**src/rtl/gt_reset_pkg.sv**
```systemverilog
// Shared types and constants for the transceiver bring-up sequencer.
package gt_reset_pkg;

    localparam int RETRY_W = 4;

    typedef enum logic [2:0] {
        PWRUP,
        PLLRST,
        PLLWAIT,
        GTRST,
        USRWAIT,
        RUN,
        FAULT
    } state_t;

    function automatic int max_int(input int a, input int b);
        return (a > b) ? a : b;
    endfunction

endpackage

```
**src/rtl/gt_reset_ch.sv**
```systemverilog
// One transceiver channel: input synchronisers, bring-up FSM, delay counter and retry logic.
// GT_RESET_SEQ_WATCHDOG_EN enables timeouts, retries, FAULT and run-time loss monitoring.
module gt_reset_ch
    import gt_reset_pkg::*;
#(
    parameter int PWR_DELAY    = 60,
    parameter int PLL_RST_LEN  = 4,
    parameter int LOCK_TIMEOUT = 120,
    parameter int GT_RST_LEN   = 8,
    parameter int MAX_RETRY    = 7
) (
    input  logic               drp_clk,
    input  logic               reset_n,
    input  logic               soft_reset,
    input  logic               pll_locked,
    input  logic               usrclk_rdy,
    input  logic               resetdone,
    output logic               cpll_reset,
    output logic               gt_reset,
    output logic               ready,
    output logic               running,
    output logic               fault,
    output logic [RETRY_W-1:0] retry_cnt
);

`ifdef GT_RESET_SEQ_WATCHDOG_EN
    localparam bit WATCHDOG = 1'b1;
`else
    localparam bit WATCHDOG = 1'b0;
`endif

    localparam int CNT_MAX = max_int(max_int(PWR_DELAY, PLL_RST_LEN),
                                     max_int(LOCK_TIMEOUT, GT_RST_LEN));
    localparam int CNT_W   = $clog2(CNT_MAX + 1);

    localparam logic [CNT_W-1:0]   PWR_LAST = CNT_W'(PWR_DELAY - 1);
    localparam logic [CNT_W-1:0]   PLL_LAST = CNT_W'(PLL_RST_LEN - 1);
    localparam logic [CNT_W-1:0]   TMO_LAST = CNT_W'(LOCK_TIMEOUT - 1);
    localparam logic [CNT_W-1:0]   GT_LAST  = CNT_W'(GT_RST_LEN - 1);
    localparam logic [RETRY_W-1:0] RETRY_LIMIT = RETRY_W'(MAX_RETRY);

    logic [3:0] meta;
    logic [3:0] sync;
    logic       soft_q;
    logic       soft_lvl, lock, usr_rdy, done, soft_edge;

    // NOTE: sequential state uses non-blocking assignments so every flop samples pre-edge values.
    always_ff @(posedge drp_clk or negedge reset_n) begin
        if (!reset_n) begin
            meta   <= '0;
            sync   <= '0;
            soft_q <= 1'b0;
        end else begin
            meta   <= {soft_reset, pll_locked, usrclk_rdy, resetdone};
            sync   <= meta;
            soft_q <= sync[3];
        end
    end

    assign {soft_lvl, lock, usr_rdy, done} = sync;
    assign soft_edge = soft_lvl & ~soft_q;

    state_t             state, state_n, retry_tgt;
    logic [CNT_W-1:0]   cnt;
    logic [RETRY_W-1:0] retry, retry_n;
    logic               do_retry, enter;

    // NOTE: every combinational output gets a default first so no path infers a latch.
    always_comb begin
        state_n   = state;
        retry_n   = retry;
        do_retry  = 1'b0;
        retry_tgt = state;

        case (state)
            PWRUP:   if (cnt == PWR_LAST) state_n = PLLRST;
            PLLRST:  if (cnt == PLL_LAST) state_n = PLLWAIT;
            PLLWAIT: begin
                if (lock) begin
                    state_n = GTRST;
                end else if (WATCHDOG && cnt == TMO_LAST) begin
                    do_retry  = 1'b1;
                    retry_tgt = PLLRST;
                end
            end
            GTRST:   if (cnt == GT_LAST) state_n = USRWAIT;
            USRWAIT: begin
                if (lock && usr_rdy && done) begin
                    state_n = RUN;
                end else if (WATCHDOG && cnt == TMO_LAST) begin
                    do_retry  = 1'b1;
                    retry_tgt = GTRST;
                end else if (WATCHDOG && !lock) begin
                    do_retry  = 1'b1;
                    retry_tgt = PLLRST;
                end
            end
            RUN: begin
                if (WATCHDOG && !lock) begin
                    do_retry  = 1'b1;
                    retry_tgt = PLLRST;
                end else if (WATCHDOG && !done) begin
                    do_retry  = 1'b1;
                    retry_tgt = GTRST;
                end
            end
            default: state_n = state;
        endcase

        // The count that hits the limit sends the channel to FAULT without incrementing.
        if (do_retry) begin
            if (retry == RETRY_LIMIT) begin
                state_n = FAULT;
            end else begin
                state_n = retry_tgt;
                if (retry != '1) retry_n = retry + 1'b1;
            end
        end

        if (state_n == RUN && state != RUN) retry_n = '0;

        if (soft_edge) begin
            state_n = lock ? GTRST : PLLRST;
            retry_n = '0;
        end
    end

    // A soft restart into the current state still counts as a fresh entry.
    assign enter = (state_n != state) || soft_edge;

    always_ff @(posedge drp_clk or negedge reset_n) begin
        if (!reset_n) begin
            state <= PWRUP;
            cnt   <= '0;
            retry <= '0;
        end else begin
            state <= state_n;
            retry <= retry_n;
            if (enter)
                cnt <= '0;
            else if (cnt != '1)
                cnt <= cnt + 1'b1;
        end
    end

    assign running = (state == RUN);

    always_ff @(posedge drp_clk or negedge reset_n) begin
        if (!reset_n) begin
            cpll_reset <= 1'b0;
            gt_reset   <= 1'b0;
            ready      <= 1'b0;
            fault      <= 1'b0;
            retry_cnt  <= '0;
        end else begin
            cpll_reset <= (state == PLLRST);
            gt_reset   <= (state == GTRST);
            ready      <= (state == RUN);
            fault      <= WATCHDOG && (state == FAULT);
            retry_cnt  <= WATCHDOG ? retry : '0;
        end
    end

endmodule

```
**src/rtl/gt_reset_seq.sv**
```systemverilog
// Multi-channel transceiver bring-up sequencer: one independent gt_reset_ch per channel
// plus the registered all-channels-ready flag.
module gt_reset_seq
    import gt_reset_pkg::*;
#(
    parameter int N_CH         = 4,
    parameter int PWR_DELAY    = 60,
    parameter int PLL_RST_LEN  = 4,
    parameter int LOCK_TIMEOUT = 120,
    parameter int GT_RST_LEN   = 8,
    parameter int MAX_RETRY    = 7
) (
    input  logic                      drp_clk,
    input  logic                      reset_n,
    input  logic [N_CH-1:0]           soft_reset,
    input  logic [N_CH-1:0]           pll_locked,
    input  logic [N_CH-1:0]           usrclk_rdy,
    input  logic [N_CH-1:0]           resetdone,
    output logic [N_CH-1:0]           cpll_reset,
    output logic [N_CH-1:0]           gt_reset,
    output logic [N_CH-1:0]           ready,
    output logic                      all_ready,
    output logic [N_CH-1:0]           fault,
    output logic [RETRY_W*N_CH-1:0]   retry_cnt
);

    logic [N_CH-1:0] running;

    for (genvar k = 0; k < N_CH; k++) begin : g_ch
        gt_reset_ch #(
            .PWR_DELAY    (PWR_DELAY),
            .PLL_RST_LEN  (PLL_RST_LEN),
            .LOCK_TIMEOUT (LOCK_TIMEOUT),
            .GT_RST_LEN   (GT_RST_LEN),
            .MAX_RETRY    (MAX_RETRY)
        ) u_ch (
            .drp_clk    (drp_clk),
            .reset_n    (reset_n),
            .soft_reset (soft_reset[k]),
            .pll_locked (pll_locked[k]),
            .usrclk_rdy (usrclk_rdy[k]),
            .resetdone  (resetdone[k]),
            .cpll_reset (cpll_reset[k]),
            .gt_reset   (gt_reset[k]),
            .ready      (ready[k]),
            .running    (running[k]),
            .fault      (fault[k]),
            .retry_cnt  (retry_cnt[RETRY_W*k +: RETRY_W])
        );
    end

    // Registered from the channel states so it lines up with the per-channel ready flops.
    always_ff @(posedge drp_clk or negedge reset_n) begin
        if (!reset_n)
            all_ready <= 1'b0;
        else
            all_ready <= &running;
    end

endmodule

```
**config.mk**
```make
export PLATFORM = asap7
export DESIGN_NAME = gt_reset_seq
export DESIGN_NICKNAME = d
export VERILOG_FILES = /design/src/rtl/gt_reset_pkg.sv /design/src/rtl/gt_reset_ch.sv /design/src/rtl/gt_reset_seq.sv
export SDC_FILE = /design/constraint.sdc
export NUM_CORES = 1
export LEC_CHECK = 0
export ABC_AREA = 1
export BUFFER_PORTS_ARGS = -buffer_cell BUFx2_ASAP7_75t_R
export CORE_MARGIN = 1
export CORE_UTILIZATION = 60
export CORNER = TC
export DETAILED_ROUTE_END_ITERATION = 8
export PLACE_DENSITY_LB_ADDON = 0.2
export SLEW_MARGIN = 20
export SYNTH_ARGS = -nofsm -noshare
export SYNTH_HDL_FRONTEND = slang
export SYNTH_HIERARCHICAL = 1
export SYNTH_MINIMUM_KEEP_SIZE = 0
export SYNTH_SLANG_ARGS = --single-unit
```
**constraint.sdc**
```tcl
# times in ps, capacitances in fF
create_clock -name drp_clk -period 300 [get_ports drp_clk]
set_clock_uncertainty 10 [all_clocks]
set_input_delay 45 -clock drp_clk [delete_from_list [all_inputs] [get_ports drp_clk]]
set_output_delay 45 -clock drp_clk [all_outputs]
set_load 5 [all_outputs]
```
==> results of run 1 <==
metal layers:
metal / up-vias / track usage [%] / routed length (um)
M4: 42 / 2.67 / 84
M2: 2221 / 16.5 / 336
M1: 1656 / - / -
M3: 189 / 17.4 / 524
M5: 2 / 3.24 / 33
M7: - / 0 / 0
M6: 0 / 0 / 0
layout by cell type (no fill, tap or decap), types with 12 or more instances in the layout:
master / netlist / layout
DFFASRHQNx1: 89 / 89
TIELOx1: 4 / 20
BUFx3: 0 / 14
TIEHIx1: 5 / 89
NOR3x1: 12 / 12
NOR2x1: 65 / 65
BUFx2: 20 / 90
INVx2: 12 / 12
AND2x2: 16 / 16
INVx1: 80 / 80
OAI21x1: 24 / 24
NOR2x2: 16 / 16
AO21x1: 15 / 15
AND3x1: 17 / 17
AOI21x1: 17 / 17
NAND2x1: 55 / 55
cell type report:
| type | instances | area [sq um] |
|---|---|---|
| Sequential cell | 89 | 33.7 |
| Fill cell | 556 | 31.0 |
| Multi-Input combinational cell | 257 | 26.5 |
| Timing Repair Buffer | 96 | 7.35 |
| Tie cell | 109 | 4.77 |
| Inverter | 97 | 4.64 |
| Tap cell | 78 | 2.27 |
| Clock buffer | 11 | 0.904 |
| Clock inverter | 5 | 0.365 |
worst register-to-register path: stages (launching register included):
cell         delay (ps)
DFFASRHQNx1          92
INVx2                26
NAND2x1              13
NAND2x1              17
NOR2x2               18
NOR2x1               15
NAND2x1              13
NOR3x1               14
OAI21x1              33
NOR2x1               20
how the worst min path moves through the flow:
stage                                         startpoint                        endpoint  slack (ps)  depth (start not counted)
after floorplan                                  reset_n             all_ready$_DFF_PN0_          14                          0
after global placement    g_ch[0].u_ch/meta[3]$_DFF_PN0_  g_ch[0].u_ch/sync[3]$_DFF_PN0_          37                          1
after detailed placement  g_ch[0].u_ch/meta[0]$_DFF_PN0_  g_ch[0].u_ch/sync[0]$_DFF_PN0_          37                          1
after CTS                                  pll_locked[1]  g_ch[1].u_ch/meta[2]$_DFF_PN0_           4                          4
after global routing                        resetdone[2]  g_ch[2].u_ch/meta[0]$_DFF_PN0_           2                          4
final                                            reset_n  g_ch[3].u_ch/sync[2]$_DFF_PN0_           9                          4
metrics by stage:
step           power, W  cell area (sq um)  hold slack, ps
6_report       0.000966               80.5            9.18
5_1_grt         0.00101               80.5            1.73
4_1_cts        0.000968               80.3            4.44
3_5_place_dp   0.000796               75.3            37.2
3_3_place_gp   0.000789               75.3            36.8
2_1_floorplan  0.000757               72.5            13.8
state kept, by name, indices dropped and copies added (netlist names):
signal and flops:
g_ch.u_ch/soft_q 4, g_ch.u_ch/cpll_reset 4, g_ch.u_ch/gt_reset 4, g_ch.u_ch/meta 16
g_ch.u_ch/retry_tgt 12, g_ch.u_ch/cnt 28, all_ready 1, g_ch.u_ch/ready 4
g_ch.u_ch/sync 16
what timing repair did:
action / 4_1_cts / 5_1_grt
setup endpoints to repair: 0 / 2
hold endpoints to repair: 45 / 0
setup buffers: 0 / 2
hold buffers: 51 / 0
power by group:
group          internal (W)  total, W  leakage (nW)  switching, W
Combinational      0.000144  0.000430          35.2      0.000286
Sequential         0.000330  0.000368          14.7     0.0000380
Clock             0.0000514  0.000168          1.30      0.000116
Total              0.000525  0.000966          51.2      0.000440
cells by family after synthesis:
group                  Yosys count  share of synthesized area, %
flip-flops                      89                          49.5
AO/OA/AOI/OAI                   64                          10.3
AND/OR/NAND/NOR                189                          27.6
XOR/XNOR                         4                         0.942
buffers and inverters          126                          11.0
other                            9                         0.578
==> results.md, run 1 <==
- Outcome: finished, final reports clean
- TritonCTS clock tree: built
- CP max stage cell: DFFASRHQNx1
- DP Wirelength: ~730 um
- WS Path Type: flip-flop to flip-flop
- Clock slew at reported path FFs: about 42 ps
- Number of I/O port buffers: 30
- Vias: around 4100
- Crit path arrival time: around 330 ps
- Row cnt: 39
- Top-count cell post-synth: DFFASRHQNx1
- Syn Std Cell Area: slightly below 70 sq um
- Worst R2R End: g_ch[1].u_ch/cnt[6]$_DFFE_PN0P_
- H-tree levels: 3
- Die ar.: ~160 sq um
- Crit-path max FO: 7
- Boundary Pins: 51
- Die Wd: ~13 um
- Yosys top cell by area: DFFASRHQNx1
- Post-synthesis sequential area ratio: about 50%
- RD Place Congestion: ~0.55
- Chip height: ~13 um
- Gr ovfl total: 0
- Per-cell routed wire length: approximately 1.3 um
- Fin worst setup slack: 11.5 ps
- Seq cells post-synth: just under 90
- Most common cell on crit path: NAND2x1
- Commonest register cell after synthesis: DFFASRHQNx1
- Fin crit share: a little over nine tenths
- Startpoint Class: flip-flop
- Worst r2r src: g_ch[1].u_ch/retry_tgt[1]$_DFF_PN0_
- YS warnings: 36
- Drt first pass iters: 3
- Iteration-0 DRC Markers: 70
- CP Capture Type: flip-flop
- Cell variety after synth: 25
- Synth top area share: between 40% and 50%
- Endpoints failing setup: 0
- Largest net degree at the start of global routing: 30
- Placed cell count: 673
- Clk buf depth: 2
- Largest stage delay, worst path: roughly 90 ps
- Achievable Freq: roughly 3.5 GHz
- Share of cells above drive strength 1: a little over a quarter
- First-pass GRT wire length: 1.72 mm
- Worst-Skew Late Latency: between 60 and 70 ps
- Layout area overhead: 18.2%
- Mean cell area of the mapped netlist: between 0.1 and 0.15 sq um
- Worst r2r path cells: 9
- Setup TNS: 0 ps
- Crit path time final: between 200 and 300 ps
- PD cells: 12000 nW/um^2
- Fin cells: around 740
- Vias in the first global route: a little over 4000
- DRC: 0
- Max_cap viols: 0
- TritonCTS sink count: 89
- Slew margin rel.: between 50% and 60%
- Worst-Margin Slew: roughly 130 ps
- NumNets Final: approximately 680
- Hold Violations, Final: 0
- Antenna Cells: 0
- Critical path destination: g_ch[1].u_ch/cnt[6]$_DFFE_PN0P_
- Fin. max-slew vios: 0
- Cell count after synthesis: 481
- CP delay by family, top: simple AND/OR/NAND/NOR gates
- CP Launch Point: g_ch[1].u_ch/retry_tgt[1]$_DFF_PN0_
- Area of the core: between 100 and 150 sq um
- Ranking of synthesized cells by area: DFFASRHQNx1 (50%), NOR2x1 (8.3%), NAND2x1 (7.1%)
- RSZ-0062 raised after global routing: false
- Critical-path cell list: INVx2 -> NAND2x1 -> NAND2x1 -> NOR2x2 -> NOR2x1 -> NAND2x1 -> NOR3x1 -> OAI21x1 -> NOR2x1
- Leak: just over 50 nW
- Num CTS Buffers: 9
- Flop2flop setup slack: ~12 ps
- Worst min path class: input pin to asynchronous set/reset pin
- CP bufs+invs: 1
- Initial Utilization: 61.1%
- Dpl ws: 15.3 ps
- Cell depth of the worst setup path: 9
- Antenna-violating nets left: 0
- Final core utilization: ~72%
- Vias per cell: approximately 5.5
- Final wirelength: approximately 980 um
- Max rail drop VDD: between 7 and 8 mV
- Post-cts sizing count: 0
- Root buf cell: BUFx2
- Total GRT Usage: approximately 8.1%
- Most frequent cells after synthesis: DFFASRHQNx1 (89), INVx1 (80), NOR2x1 (65), NAND2x1 (55), OAI21x1 (24)
- Fraction of registers with async set/reset: between 90% and 100%
- Worst EP required: about 340 ps
Power figures use the tool's default switching activity.
==> run 2: changes to the inputs <==
CELL_PAD_IN_SITES_DETAIL_PLACEMENT = 1   (was unset)
CELL_PAD_IN_SITES_GLOBAL_PLACEMENT = 2   (was unset)
CORE_UTILIZATION = 35   (was 60)
==> results.md, run 2 (synthesized netlist as in run 1, its figures left out) <==
- Per-cell routed wire length: between 1 and 1.5 um
- Antenna-violating nets left: 0
- RD Place Congestion: ~0.54
- Sequential group share of total power: a little under two fifths
- Max rail drop VDD: 3.13 mV
- Worst-Skew Late Latency: approximately 65 ps
- Antenna Cells: 0
- Most frequent cells in the layout: DFFASRHQNx1 (89), TIEHIx1 (89), BUFx2 (81)
- Die ar.: roughly 250 sq um
- Final core utilization: 42.9%
- Max_cap viols: 0
- Vias: 4026
- H-tree levels: 3
- Switching Power: around 0.00044 W
- Gr ovfl total: 0
- Initial Utilization: 35.6%
- Biggest regs: g_ch.u_ch/cnt: 28 flops, g_ch.u_ch/meta: 16 flops, g_ch.u_ch/sync: 16 flops
- First-pass GRT wire length: 1.90 mm
- Drt first pass iters: 3
- Worst-Margin Slew: around 120 ps
- Largest stage delay, worst path: around 86 ps
- Max FFs per register: 28
- Row cnt: between 50 and 60
- Dpl cell area: between 70 and 80 sq um
- Largest net degree at the start of global routing: 34
- RSZ-0062 raised after global routing: false
- Endpoints failing setup: 0
- Post-cts sizing count: 0
- CP delay by family, top: simple AND/OR/NAND/NOR gates
- Clock slew at reported path FFs: 27 ps
- Fin. max-slew vios: 0
- Crit-path max FO: 7
- Fin crit share: 94.9%
- Final wirelength: approximately 1.1 mm
- Num CTS Buffers: 9
- Layout area overhead: 20.3%
- Number of I/O port buffers: 30
- Slew margin rel.: about three fifths
- CP bufs+invs: 1
- DP Wirelength: a little over 800 um
- CP Capture Type: flip-flop
- Most flop-heavy register: g_ch.u_ch/cnt
- Die Wd: approximately 16 um
- TritonCTS sink count: between 80 and 90
- Total GRT Usage: a little under 6%
- Outcome: finished, final reports clean
- Hold Violations, Final: 0
- WS Path Type: flip-flop to flip-flop
- Int Pwr: about 0.00057 W
- Boundary Pins: a little over 50
- Most common cell on crit path: NAND2x1
- Area of the core: between 150 and 200 sq um
- Crit path time final: between 200 and 300 ps
- Vias per cell: between 5 and 6
- Final total power: 0.00101 W
- Share of cells above drive strength 1: a little over a quarter
- Leak: 52.6 nW
- PD cells: ~12000 nW/um^2
- Root buf cell: BUFx4
- Clk buf depth: 2
- Worst EP required: between 300 and 400 ps
- NumNets Final: 680
- Achievable Freq: about 3.5 GHz
- Iteration-0 DRC Markers: between 60 and 70
- Vias in the first global route: 4259
- Chip height: 16.0 um
- Design Area, Final: slightly above 80 sq um
- Crit path arrival time: approximately 330 ps
- Clock power frac: between 20% and 30%
- DRC: 0
- Worst min path class: input pin to asynchronous set/reset pin
- Critical-path cell list: INVx2 -> NAND2x1 -> NAND2x1 -> NOR2x2 -> NOR2x1 -> NAND2x1 -> NOR3x1 -> OAI21x1 -> NOR2x1
- Setup TNS: 0 ps
- CP max stage cell: DFFASRHQNx1
- Fill cells: 1250
- Switching part of the total: a little over two fifths
- Combinational Power Share: a little over two fifths
- TritonCTS clock tree: built
- Startpoint Class: flip-flop
## run 2: what timing repair did
item | in CTS | in global routing
endpoints found under the hold margin | 43 | 0
endpoints found under the setup margin | 0 | 1
setup buffers | 0 | 1
hold buffers | 51 | 0
## run 2: final timing paths
path	slack [ps]	cells past startpoint	end	from
worst max register to register	15	9	g_ch[2].u_ch/cnt[5]$_DFFE_PN0P_	g_ch[2].u_ch/retry_tgt[1]$_DFF_PN0_
worst max-delay path	15	9	g_ch[2].u_ch/cnt[5]$_DFFE_PN0P_	g_ch[2].u_ch/retry_tgt[1]$_DFF_PN0_
min in group drp_clk	17	4	g_ch[3].u_ch/meta[3]$_DFF_PN0_	soft_reset[3]
worst min-delay path	14	4	g_ch[3].u_ch/ready$_DFF_PN0_	reset_n
max in group asynchronous	208	4	all_ready$_DFF_PN0_	reset_n
worst min register to register	34	1	g_ch[3].u_ch/sync[1]$_DFF_PN0_	g_ch[3].u_ch/meta[1]$_DFF_PN0_
## run 2: layout make-up
type	instances	area (sq um)	area share, %
timing repair buffer	99	7.67	9.36
tie	109	4.77	5.82
clock inverter	4	0.306	0.374
tap	102	2.97	3.63
inverter	97	4.64	5.66
sequential	89	33.7	41.2
clock buffer	12	1.37	1.67
multi-input combinational	257	26.5	32.3
## run 2: through the flow
stage	cells	setup slack (ps)	hold WS, ps
finish	769	15.2	14.3
global route	769	0.905	10.9
CTS	768	11.3	13.1
detailed placement	701	15.1	37.4
global placement	701	18.0	36.7
floorplan	581	33.3	13.8
## run 2: worst reg2reg max path: stages, from the launching register on
cell	delay [ps]
DFFASRHQNx1	86
INVx2	22
NAND2x1	17
NAND2x1	15
NOR2x2	16
NOR2x1	16
NAND2x1	16
NOR3x1	15
OAI21x1	45
NOR2x1	22
## run 2: power by group through the flow
| stage | logic [W] | clock network, W | registers [W] |
|---|---|---|---|
| finish | 0.000428 | 0.000208 | 0.000374 |
| CTS | 0.000431 | 0.000216 | 0.000376 |
| floorplan | 0.000379 | 0 | 0.000378 |
| global route | 0.000454 | 0.000225 | 0.000378 |
| detailed placement | 0.000419 | 0 | 0.000384 |
| global placement | 0.000416 | 0 | 0.000383 |
## run 2: per-layer routing
| layer | routed length (um) | global-route usage (%) |
|---|---|---|
| M2 | 419 | 11.9 |
| M4 | 55 | 1.85 |
| M3 | 571 | 12.4 |
| M7 | 0 | 0 |
| M5 | 40 | 2.21 |
| M6 | 0 | 0 |
==> run 3: changes to the inputs <==
SYNTH_HIERARCHICAL = unset   (was 1)
SYNTH_MINIMUM_KEEP_SIZE = unset   (was 0)
==> results.md, run 3 <==
- Most frequent cells in the layout: INVx1 (93), DFFASRHQNx1 (89), TIEHIx1 (89)
- Top-count cell post-synth: INVx1
- Final wirelength: roughly 1.2 mm
- Most common cell on crit path: NAND2x1
- Clock power frac: ~22%
- Mean cell area of the mapped netlist: 0.141 sq um
- H-tree levels: 3
- DP Wirelength: roughly 860 um
- Boundary Pins: a little over 50
- Slew margin rel.: 54.8%
- Share of cells above drive strength 1: between 20 and 30%
- Max_cap viols: 0
- WHS: around 15 ps
- Num CTS Buffers: 9
- Max FFs per register: 28
- Fin. max-slew vios: 0
- Row cnt: 51
- Post-synthesis sequential area ratio: roughly 50%
- Most common cell after layout, fill and taps aside: INVx1
- Largest net degree at the start of global routing: 34
- Total GRT Usage: 5.88%
- Antenna Cells: 0
- Ranking of synthesized cells by area: DFFASRHQNx1 (49%), NOR2x1 (7.9%), INVx1 (5.9%)
- Switching part of the total: around 43%
- Chip height: ~16 um
- Most frequent cells after synthesis: INVx1 (93), DFFASRHQNx1 (89), NOR2x1 (62), NAND2x1 (45), BUFx2 (32)
- Antenna-violating nets left: 0
- Startpoint Class: flip-flop
- Achievable Freq: between 3 and 4 GHz
- Fin crit share: between 90 and 100%
- Iteration-0 DRC Markers: about 120
- Die Wd: approximately 16 um
- Fraction of registers with async set/reset: between 90% and 100%
- WS Path Type: flip-flop to flip-flop
- Per-cell routed wire length: roughly 1.5 um
- First-pass GRT wire length: 1.98 mm
- Vias per cell: between 5 and 6
- Fin cells: between 700 and 800
- Die ar.: ~260 sq um
- Critical-path cell list: INVx3 -> NAND2x1 -> AND3x1 -> NAND2x1 -> NAND2x1 -> INVx2 -> AOI21x1 -> OAI21x1 -> NOR2x1
- Int Pwr: ~0.00060 W
- Outcome: finished, final reports clean
- Most flop-heavy register: g_ch.u_ch.cnt
- Crit path time final: just under 300 ps
- Layout area overhead: 22.2%
- Number of I/O port buffers: 30
- CP bufs+invs: 2
- Area of the core: 192 sq um
- Crit-path max FO: 7
- Syn Std Cell Area: between 60 and 70 sq um
- NumNets Final: 693
- RD Place Congestion: roughly 0.55
- Synth top area share: roughly 49%
- Fill cells: ~1300
- Yosys top cell by area: DFFASRHQNx1
- Worst min path class: input pin to asynchronous set/reset pin
- Endpoints failing setup: 0
- Worst EP required: 336 ps
- Clk buf depth: 2
- Root buf cell: BUFx4
- Combinational Power Share: around 43%
- Seq cells post-synth: 89
- Largest stage delay, worst path: between 70 and 80 ps
- TritonCTS clock tree: built
- PD cells: around 13000 nW/um^2
- Flop2flop setup slack: slightly below 9 ps
- Dpl ws: 2.91 ps
- YS warnings: 1
- Worst-Margin Slew: about 140 ps
- CP max stage cell: DFFASRHQNx1
- Commonest register cell after synthesis: DFFASRHQNx1
- Cell variety after synth: 31
- RSZ-0062 raised after global routing: true
- Cell count after synthesis: 486
- Placed cell count: 708
- Vias in the first global route: approximately 4400
- TritonCTS sink count: 89
- Leak: 55.1 nW
- Final core utilization: a little over two fifths
- Biggest regs: g_ch.u_ch.cnt: 28 flops, g_ch.u_ch.meta: 16 flops, g_ch.u_ch.sync: 16 flops
- Fin worst setup slack: between 8 and 9 ps
- Clock slew at reported path FFs: between 20 and 30 ps
- Crit path arrival time: 327 ps
- Vias: roughly 4200
- Worst-Skew Late Latency: approximately 66 ps
- Max rail drop VDD: 2.99 mV
- Gr ovfl total: 0
- DRC: 0
- Switching Power: 0.000451 W
- Hold Violations, Final: 0
- Sequential group share of total power: between 30% and 40%
- CP delay by family, top: simple AND/OR/NAND/NOR gates
- CP Capture Type: flip-flop
- Drt first pass iters: 4
- Initial Utilization: 35.8%
run 3: cell count changes after synthesis, sizes merged, moves of 4 or more:
cell   change
AND2       +5
AOI21      +5
BUF       +10
INV        +4
NAND2     -16
NAND3     +11
NOR2      -14
OAI21      -6
TIEHI      -4
run 3: final cells by class:
cell class	count	area (sq um)	share of cell area [%]
flip-flops and latches	89	33.7	40.2
multi-input cells	255	26.9	32.0
repair buffers	110	8.81	10.5
tie cells	109	4.77	5.68
inverters	101	4.64	5.53
well taps	102	2.97	3.55
clock buffers	12	1.53	1.82
clock inverters	4	0.569	0.678
run 3: layer usage:
layer  routed length (um)  global-route usage (%)
M7                      0                       0
M6                      0                       0
M5                     34                    2.07
M4                     48                    1.72
M3                    626                    12.6
M2                    459                    12.2
run 3: worst paths after layout:
path / depth (start not counted) / start / to
worst min-delay path: 4 / reset_n / g_ch[0].u_ch.sync[1]$_DFF_PN0_
worst max-delay path: 9 / g_ch[2].u_ch.retry_tgt[0]$_DFF_PN0_ / g_ch[2].u_ch.cnt[1]$_DFFE_PN0P_
worst max register to register: 9 / g_ch[2].u_ch.retry_tgt[0]$_DFF_PN0_ / g_ch[2].u_ch.cnt[1]$_DFFE_PN0P_
min in group drp_clk: 4 / soft_reset[2] / g_ch[2].u_ch.meta[3]$_DFF_PN0_
worst min register to register: 1 / g_ch[3].u_ch.meta[0]$_DFF_PN0_ / g_ch[3].u_ch.sync[0]$_DFF_PN0_
max in group asynchronous: 4 / reset_n / g_ch[0].u_ch.cnt[3]$_DFFE_PN0P_
run 3: kinds of logic after synthesis:
kind of cell | share of synthesized area, %
XOR/XNOR | 0.935
buffers and inverters | 11.6
flip-flops | 49.2
other | 0.127
AND/OR/NAND/NOR | 27.0
AO/OA/AOI/OAI | 11.1
run 3: repair_timing:
item                                   in CTS  in global routing
resized for setup                           0                  1
endpoints found under the hold margin      49                  0
setup buffers                               0                  7
setup endpoints to repair                   0                 28
hold buffers                               51                  0
run 3: worst min-delay path, delay by kind of cell:
family / cells / cell delay [ps]
buffers and inverters: 4 / 77
run 3: power groups by stage:
| stage | clock (W) | combinational, W | sequential (W) |
|---|---|---|---|
| floorplan | 0 | 0.000372 | 0.000379 |
| global placement | 0 | 0.000413 | 0.000384 |
| detailed placement | 0 | 0.000417 | 0.000384 |
| CTS | 0.000236 | 0.000429 | 0.000376 |
| global route | 0.000245 | 0.000478 | 0.000377 |
| finish | 0.000229 | 0.000453 | 0.000373 |
run 3: per-stage QoR:
stage	TNS, ps	cell area (sq um)	power [W]
2_1_floorplan	0	73.3	0.000751
3_3_place_gp	0	77.2	0.000798
3_5_place_dp	0	77.2	0.000801
4_1_cts	0	83.0	0.00104
5_1_grt	-3.42	83.9	0.00110
6_report	0	83.9	0.00106
